### config.mk
export PLATFORM = ihp-sg13g2
export DESIGN_NAME = result_writeback
export DESIGN_NICKNAME = d
export VERILOG_FILES = /design/src/rtl/result_writeback.sv
export SDC_FILE = /design/constraint.sdc
export NUM_CORES = 1
export LEC_CHECK = 0
export BUFFER_PORTS_ARGS = -buffer_cell sg13g2_buf_2
export CAP_MARGIN = 20
export CORE_AREA = 22 22 320 323
export CTS_BUF_LIST = sg13g2_buf_4
export CTS_CLUSTER_SIZE = 6
export DETAILED_ROUTE_END_ITERATION = 12
export DIE_AREA = 0 0 342 345
export SLEW_MARGIN = 0
export SYNTH_ARGS = -nofsm -noshare
export SYNTH_HDL_FRONTEND = slang
export SYNTH_SLANG_ARGS = --single-unit
### constraint.sdc
create_clock -name clk -period 1.3 [get_ports clk]
set_input_delay 0.26 -clock clk [delete_from_list [all_inputs] [get_ports clk]]
set_output_delay 0.26 -clock clk [all_outputs]
set_load 0.1 [all_outputs]
### src/rtl/result_writeback.sv
// Result writeback: snapshots the multiplier's MAC results on start and
// streams them to memory through an Avalon-MM style write master, one
// result per transfer in ascending index order, then pulses done.
module result_writeback #(
  parameter int unsigned NUM_RES = 8,
  parameter int unsigned RES_W   = 24,
  parameter int unsigned DATA_W  = 32,
  parameter int unsigned ADDR_W  = 32
) (
  input  logic              clk,
  input  logic              rst,
  input  logic              start,
  input  logic [ADDR_W-1:0] base_addr,
  input  logic [RES_W-1:0]  results [NUM_RES],
  output logic              busy,
  output logic              done,
  output logic [ADDR_W-1:0] mem_address,
  output logic              mem_write,
  output logic [DATA_W-1:0] mem_writedata,
  input  logic              mem_waitrequest
);

  localparam int unsigned IDX_W = (NUM_RES > 1) ? $clog2(NUM_RES) : 1;
  localparam logic [IDX_W-1:0] LAST_IDX = IDX_W'(NUM_RES - 1);

  typedef enum logic [1:0] {
    IDLE  = 2'd0,
    WRITE = 2'd1,
    DONE  = 2'd2
  } state_e;

  state_e              state_q;
  logic [IDX_W-1:0]    idx_q;
  logic [ADDR_W-1:0]   base_q;
  logic [RES_W-1:0]    snap_q [NUM_RES];
  logic                busy_q;
  logic                done_q;
  logic                mem_write_q;
  logic [ADDR_W-1:0]   mem_address_q;
  logic [DATA_W-1:0]   mem_writedata_q;

  logic [IDX_W-1:0]    idx_d;
  logic [ADDR_W-1:0]   addr_d;
  logic [DATA_W-1:0]   data_d;

  // Address and data of the transfer following the one currently presented.
  always_comb begin
    idx_d  = idx_q + IDX_W'(1);
    addr_d = base_q + (ADDR_W'(idx_d) << 2);
    data_d = DATA_W'(snap_q[idx_d]);
  end

  // Control FSM with registered bus outputs; held stable while stalled.
  always_ff @(posedge clk) begin
    if (rst) begin
      state_q         <= IDLE;
      idx_q           <= '0;
      base_q          <= '0;
      busy_q          <= 1'b0;
      done_q          <= 1'b0;
      mem_write_q     <= 1'b0;
      mem_address_q   <= '0;
      mem_writedata_q <= '0;
      for (int i = 0; i < int'(NUM_RES); i++) begin
        snap_q[i] <= '0;
      end
    end else begin
      case (state_q)
        IDLE: begin
          done_q <= 1'b0;
          if (start) begin
            snap_q          <= results;
            base_q          <= base_addr;
            idx_q           <= '0;
            busy_q          <= 1'b1;
            mem_write_q     <= 1'b1;
            mem_address_q   <= base_addr;
            mem_writedata_q <= DATA_W'(results[0]);
            state_q         <= WRITE;
          end
        end
        WRITE: begin
          if (!mem_waitrequest) begin
            if (idx_q == LAST_IDX) begin
              mem_write_q <= 1'b0;
              busy_q      <= 1'b0;
              done_q      <= 1'b1;
              state_q     <= DONE;
            end else begin
              idx_q           <= idx_d;
              mem_address_q   <= addr_d;
              mem_writedata_q <= data_d;
            end
          end
        end
        DONE: begin
          done_q  <= 1'b0;
          state_q <= IDLE;
        end
        default: begin
          state_q     <= IDLE;
          busy_q      <= 1'b0;
          done_q      <= 1'b0;
          mem_write_q <= 1'b0;
        end
      endcase
    end
  end

  assign busy          = busy_q;
  assign done          = done_q;
  assign mem_write     = mem_write_q;
  assign mem_address   = mem_address_q;
  assign mem_writedata = mem_writedata_q;

endmodule

Word-level counts from Yosys, hierarchy flattened
Cells that the tools add are included.
{ "totals": {"ramBits": 0, "output_inout_bits": 67, "latch_bits": 0, "word_cells": 60, "memories": 0, "romBits": 0, "in_bits": 228, "regBits": 295} }
{ "op_classes": {"reduce_logical": 8, "n_mul": 0, "n_mux": 23, "n_addsub": 2, "n_div": 0, "n_lt_le_gt_ge": 1, "shifts": 0, "eq_ne": 7, "bitwise": 4} }
{ "ops": {"columns": ["operator", "count"], "rows": [
  ["$mux W32", 6],
  ["$pmux W32 S2", 2],
  ["$bmux W24 S3", 1],
  ["$mux W24", 2],
  ["$add A32 B5 Y32", 1],
  ["$mux W3", 3],
  ["$ne A2 B2 Y1 const B", 4],
  ["$reduce_and A4 Y1", 2],
  ["$mux W2", 3],
  ["$pmux W3 S2", 1],
  ["$ge A4 B4 Y1 const B", 1],
  ["$not A3 Y4", 1],
  ["$pmux W2 S2", 1],
  ["$reduce_and A2 Y1", 2],
  ["$add A3 B1 Y3 const B", 1],
  ["$eq A3 B3 Y1 const B", 1],
  ["$mux W1", 3],
  ["$not A1 Y1", 3],
  ["$pmux W1 S3", 1],
  ["$reduce_and A3 Y1", 1],
  ["$eq A2 B1 Y1 const B", 1],
  ["$eq A2 B2 Y1 const B", 1],
  ["$logic_not A2 Y1", 1],
  ["$reduce_bool A2 Y1", 1],
  ["$reduce_or A2 Y1", 1]
]} }

Logic depth before layout (Yosys ltp)
Gate-level depths: netlist (run 1).
{ "logic_depth": {"word_depth": 8, "mapped_depth": 10, "depth_no_buf": 6} }

Worst setup path after synthesis (run 1)
OpenSTA, ideal clock, no wires.
{ "synth_timing": {"path_kind": "register to register", "startpoint": "register base_q[9]", "endpoint": "register mem_address_q[27], in the netlist mem_address[27]", "n_path_buf": 2, "setup_time_ps": 139, "synth_period_minus_slack_ps": 1364, "arrival_ps": 1225, "path_stages_with_launch": 9, "t_required_ps": 1161, "slack_ps": -64, "path_cell_list": "dfrbpq_1 and4_2 and4_1 buf_8 and3_1 buf_8 nand4_1 xor2_1 a221oi_1"} }
{ "synth_between": {"elab_chain_cells": 4} }
{ "synth_lines": {"columns": ["element", "line_no", "text"], "rows": [
  ["start, declared", "34", "logic [ADDR_W-1:0] base_q;"],
  ["start signal, assigned", "73", "base_q <= base_addr;"],
  ["$add A32 B5 Y32", "49", "addr_d = base_q + (ADDR_W'(idx_d) << 2);"],
  ["$mux W32", "84", "if (idx_q == LAST_IDX) begin"],
  ["$mux W32", "83", "if (!mem_waitrequest) begin"],
  ["$pmux W32 S2", "68", "case (state_q)"],
  ["end signal, assigned", "77", "mem_address_q <= base_addr;"],
  ["end signal, assigned", "91", "mem_address_q <= addr_d;"],
  ["end, declared", "39", "logic [ADDR_W-1:0] mem_address_q;"]
]} }
No other way between the ends. The select of a mux whose other input is x is not followed.
A chain may end at the register's enable or synchronous reset.

Worst setup path in the final report (run 1)
{ "layout_timing": {"startpoint": "register idx_q[1]", "endpoint": "register mem_address_q[8], in the netlist mem_address[8]"} }
{ "layout_between": {"elab_chain_cells": 5, "word_cells_on_any_way": 8, "cone_classes": "add/sub (2); eq/ne (2); mux (3); reduce/logical (1)"} }
{ "layout_lines": {"columns": ["element", "line_no", "text"], "rows": [
  ["start, declared", "33", "logic [IDX_W-1:0] idx_q;"],
  ["start signal, assigned", "90", "idx_q <= idx_d;"],
  ["$add A3 B1 Y3", "48", "idx_d = idx_q + IDX_W'(1);"],
  ["$add A32 B5 Y32", "49", null],
  ["$mux W32", "84", null],
  ["$mux W32", "83", null],
  ["$pmux W32 S2", "68", null]
]} }
Several ways; a longest one is shown, not always the timed one. The select of a mux whose other input is x is not followed.

==> results of run 1 <==
stage by stage:
stage | area [sq um] | utilization (%) | hold slack (ns) | setup WS, ns
2_1_floorplan | 28400 | - | 0.276 | -0.0332
3_3_place_gp | 32900 | 37.0 | 0.277 | -0.158
3_5_place_dp | 32900 | 37.0 | 0.283 | -0.144
4_1_cts | 36400 | 41.0 | 0.0000729 | -0.163
5_1_grt | 37900 | 42.7 | 0.00157 | -0.249
6_report | 37900 | 42.7 | 0.0272 | -0.169
cells by family (layout without fill, tap and decap cells):
family                    Yosys count  in the layout  synth area share [%]
other                               2            296                0.0552
DFF                               287            287                  53.4
xor gates and xnor gates           29             29                  1.60
buffers and inverters             154            893                  5.06
muxes                              60             60                  7.02
and+or+nand+nor                   623            623                  18.3
AOI/OAI and AO/OA                 402            402                  14.5
repair_timing:
item	in CTS	in global routing
cloned	0	0
setup buffers	9	2
pin swaps	17	18
endpoints found under the setup margin	53	103
endpoints found under the hold margin	132	69
gates resized for setup	24	59
hold buffers	132	69
state kept, by name (all words and copies together) (netlist names):
register / flops
base_q: 32
mem_address: 32
mem_write: 1
state_q: 2
idx_q: 3
snap_q: 192
done: 1
mem_writedata: 24
synthesized netlist by cell type (17+ instances only):
cell type	n
a21oi_1	302
and2_1	30
buf_1	116
buf_2	17
dfrbpq_1	287
mux2_1	22
mux4_1	38
nand2_1	486
nand3_1	22
nand4_1	17
nor2_1	26
o21ai_1	53
critical path: stages (launching register included):
cell,delay [ns]
dfrbpq_2,0.21
buf_4,0.09
buf_8,0.07
and3_2,0.11
a221oi_1,0.17
buf_8,0.16
buf_8,0.08
nand3_1,0.09
xor2_1,0.12
a221oi_1,0.19
per-layer routing:
metal	up-vias	part of all wire (%)	track usage [%]
Metal3	320	45	13.4
Metal4	0	3.4	0.0980
Metal1	7316	-	-
Metal5	-	0	0
Metal2	6430	51	19.2
cell type report:
class	instances	area share [%]
clock buffer	65	2.49
clock inverter	35	0.570
tie	295	5.65
timing repair buffer	786	24.9
antenna	1	0.0144
sequential	287	37.1
multi-input combinational	1114	29.2
inverter	7	0.101
power by group:
group / switching [mW] / internal (mW) / total, mW
clock: 2.31 / 1.94 / 4.25
sequential: 0.199 / 12.6 / 12.8
combinational: 1.79 / 1.34 / 3.14
layout by cell type (no fill, tap or decap), types with 8 or more instances in the layout:
master and n:
nor2b_1 8, nand3_1 22, dfrbpq_1 282, inv_1 36
dlygate4sd3_1 201, buf_1 160, xnor2_1 16, a21o_1 16
mux2_1 22, a221oi_1 16, o21ai_1 53, a22oi_1 15
a21oi_1 285, nor3_1 9, nor2_1 25, a21oi_2 17
buf_4 86, nand2_1 476, tiehi 287, buf_8 58
mux4_1 38, nand4_1 17, nand2_2 10, and2_1 29
buf_2 341, xor2_1 13, tielo 8
worst paths after layout:
kind | end | slack [ns] | cells after the start
max | mem_address[8] | -0.17 | 9
min | snap_q[4] | 0.03 | 3
max reg2reg | mem_address[8] | -0.17 | 9
min reg2reg | mem_writedata[17] | 0.30 | 2
==> metrics, run 1 <==
TritonRoute pass-1 iters=5; Row Count=79; register area share after synthesis=53.4%; share of cells above drive strength 1=roughly a fifth; Filler cells=5381; area of the multi-input gates=~0.011 sq mm; WL/cell=29.3 um; fin crit period=1.47 ns; Seq cells post-synth=roughly 290; setup ws final=-0.169 ns; Max Cap Violations=0; IO Pins=295; Worst-path clk slew=0.05 ns; synth warn=1; CTS Root Cell=buf_4; Routability Congestion=0.549; failing checks=setup timing; vias in the first global route=14500; Synth Flop Type=dfrbpq_1; vias post-DR=14100; DRC errors left=0; Total Nets Final=2783; post-route antenna net violation count=0; clock latency on the worst-skew pair=~0.43 ns; non-filler cells, final=2590; Mapped Avg Cell Area=approximately 17 sq um; setup violators final=41; pin count of the biggest net entering global routing=9; die area=between 0.1 and 0.15 sq mm; core area=0.0889 sq mm; CP startpoint=idx_q[1]; GRT Total Usage=8.02%; Yosys cell types=34; maximum clock frequency=681 MHz; setup TNS=-3.00 ns; worst clock skew=0.0235 ns; Pleak=3430 nW; number of input and output port buffers inserted=286; total CTS buffers=64; leading area contributor after synthesis=dfrbpq_1; Worst setup SP type=flip-flop; WS Path Type=flip-flop to flip-flop; TritonCTS clock tree=done; Metal2 Wirelength=38900 um; Die Width=between 300 and 400 um; Die Height=345 um; maximum VDD drop=13000 uV; Final Max Slew Viols=0; crit-path max FO=6; Period Utilization, post-route=113%; DR WL Metal3=between 30000 and 40000 um; storage element area=0.0141 sq mm; RSZ-0062 raised after global routing=yes; Clock Sinks=287; Area growth syn-to-layout=44.1%; final hold vios=0; min-delay worst type=primary input to flip-flop; Metal4 Wirelength=2550 um; grt ovf=0; relative slew slack=89.7%; Critical Path AT=1.73 ns; vias per cell=5.43; Crit. End Element=flip-flop; n_taps=0; Starting Density=29.6%; Post-Syn Area=0.0263 sq mm; HPWL Detailed=60500 um; CTS max path bufs=3; critical hold path startpoint=results[4]; synth top area cells=dfrbpq_1 53%, nand2_1 13%, a21oi_1 10%; initial antenna violation count=1; initial DRC count=683; status=finished with violations; P per Cell Area=~530 mW/mm^2; post-synthesis cell count=1557; first-pass GRT wire length=107000 um; total power=20.2 mW; area fraction of the dominant cell type after synthesis=53.4%; Crit path required time=1.56 ns; Inst Count DP=2278; Routed WL=76000 um; Slew @ Worst Pin=around 0.26 ns; max-fanout violation count=0; CTS H-Tree Depth=3; Worst R2R Start=idx_q[1]
(Power assumes the default switching activity.)
==> run 2, diff against run 1 <==
Settings changed: CELL_PAD_IN_SITES_DETAIL_PLACEMENT set to 1, CELL_PAD_IN_SITES_GLOBAL_PLACEMENT set to 2, PLACE_DENSITY_LB_ADDON set to 0.1.
==> run 2 against run 1 <==
The run ends with fanout limit, setup timing unresolved. Combinational power about the same. Clock skew increased by 0.00095 ns. Worst hold slack improved by 0.026 ns. Count of clock-buffer cells in the layout increased by 16. Setup slack improved by 0.068 ns. Global-route usage increased by 0.69 points. Non-clock buffer count increased by 16. Die area unchanged. Critical endpoint is now mem_address[23]. Largest cell class unchanged.
==> metrics, run 2 (synthesis gave the netlist of run 1 again) <==
WS Path Type=flip-flop to flip-flop; WL/cell=about 30 um; DRC errors left=0; relative slew slack=89.4%; clock power share=between 20% and 30%; final hold vios=0; TritonCTS clock tree=done; TritonRoute pass-1 iters=5; non-filler cells, final=~2600; Starting Density=slightly below 30%; min-delay worst type=primary input to flip-flop; Routed WL=79400 um; n_taps=0; initial DRC count=a little under 600; CTS Root Cell=buf_4; CP startpoint=idx_q[1]; Sw Pwr=roughly 4.4 mW; Comb pwr share=between 15 and 20%; clock latency on the worst-skew pair=0.46 ns; CTS max path bufs=3; max-fanout violation count=1; max FFs per register=192; Worst R2R Setup Slack=-0.10 ns; post-route antenna net violation count=0; Pleak=3190 nW; Max stage delay on crit path=around 0.22 ns; CTS H-Tree Depth=4; P per Cell Area=546 mW/mm^2; pin count of the biggest net entering global routing=17; commonest non-fill, non-tap cell in the layout=nand2_1; HPWL Detailed=between 60000 and 70000 um; hold_ws=0.0536 ns; Crit path required time=1.64 ns; share of cells above drive strength 1=20.3%; most common cell type on the critical path=a21o_1; RSZ-0062 raised after global routing=yes; final core utilization=42.7%; Die Width=342 um; status=finished with violations; Period Utilization, post-route=108%; vias post-DR=approximately 14000; Pint=approximately 16 mW; Slew @ Worst Pin=0.266 ns; crit-path max FO=8; GRT Total Usage=8.70%; Top Family by Delay on Critical Path=compound AO/OA/AOI/OAI gates; die area=0.118 sq mm; crit-path cells=o21ai_1 > a21o_1 > a221oi_1 > buf_4 > buf_1 > buf_8 > nand3_1 > xnor2_1 > a21o_1; Max Cap Violations=0; total CTS buffers=between 70 and 80; IO Pins=about 300; Area growth syn-to-layout=44.3%; setup ws final=-0.100 ns; maximum clock frequency=714 MHz; Worst R2R Start=idx_q[1]; cell at the slowest stage of the critical path=dfrbpq_2; Critical Path AT=1.74 ns; Worst-path clk slew=0.04 ns; reg-to-reg endpoint=mem_address[23]; setup violators final=26; core area=between 0.08 and 0.09 sq mm; Row Count=79; Routability Congestion=~0.54; vias in the first global route=15200; most frequent cells in the layout=484 x nand2_1, 346 x buf_2, 299 x a21oi_1; Antenna Diode Count=0; Die Height=~350 um; fin crit period=~1.4 ns; grt ovf=0; Final Max Slew Viols=0; Buf/Inv on CP=3; Inst Count DP=2281; Crit. End Element=flip-flop; Clock Sinks=between 200 and 300; total power=roughly 21 mW; maximum VDD drop=14600 uV; worst clock skew=0.0244 ns; critical path depth=9; vias per cell=5.25; Filler cells=6238; share of power burned in registers=61.7%; Reg with most FFs=snap_q; FF-to-FF path depth=9; Worst setup SP type=flip-flop; initial antenna violation count=1; number of input and output port buffers inserted=286; failing checks=fanout limit, setup timing; first-pass GRT wire length=116000 um; worst setup path end=mem_address[23]; Total Nets Final=2810; switching share of power=between 20% and 30%
-- run 2: layout make-up --
cell class	instances	area [sq um]	area share (%)
Clock buffer	81	1180	3.10
Clock inverter	26	149	0.392
Inverter	7	38.1	0.100
Multi-Input combinational cell	1114	10900	28.8
Sequential cell	287	14100	37.1
Tie cell	295	2140	5.64
Timing Repair Buffer	802	9430	24.9
-- run 2: layer usage --
metal	part of all wire, %	global-route usage (%)	routed length [um]	up-vias
Metal3	46	14.7	36600	121
Metal2	53	20.7	42000	6205
Metal5	0.050	0	40	-
Metal4	1.0	0.0508	801	6
Metal1	-	-	-	7368
-- run 2: how the worst min path moves through the flow --
stage	from	endpoint	slack, ns	cells after the start
finish	results[174]	snap_q[174]	0.05	3
global route	results[174]	mem_writedata[6]	0.003	3
CTS	base_addr[12]	base_q[12]	0.003	3
detailed placement	mem_writedata[14]	mem_writedata[14]	0.28	2
global placement	mem_writedata[20]	mem_writedata[20]	0.28	2
floorplan	snap_q[153]	snap_q[153]	0.28	2
-- run 2: what timing repair did --
action	in CTS	in global routing
setup buffers	7	6
pin swaps	26	17
hold buffers	207	4
endpoints found under the hold margin	208	4
endpoints found under the setup margin	67	77
resized for setup	24	16
-- run 2: power groups by stage --
stage | Combinational (mW) | Clock [mW] | Sequential [mW]
final | 3.14 | 4.79 | 12.8
after global routing | 3.42 | 5.30 | 12.8
after CTS | 3.14 | 4.87 | 12.8
after detailed placement | 2.73 | 0 | 12.9
after global placement | 2.71 | 0 | 12.9
after floorplan | 1.12 | 0 | 13.3
-- run 2: per-stage QoR --
stage	area, sq um	TNS (ns)	setup WS, ns
after detailed placement	32900	-6.14	-0.183
after CTS	37800	-0.660	-0.0897
final	38000	-1.16	-0.100
after floorplan	28400	-0.0975	-0.0332
after global placement	32900	-3.11	-0.159
after global routing	38000	-5.40	-0.179
-- run 2: tightest hold or removal path, cell delays in order --
cell	delay, ns
buf_2	0.08
nand2_1	0.05
a21oi_1	0.06
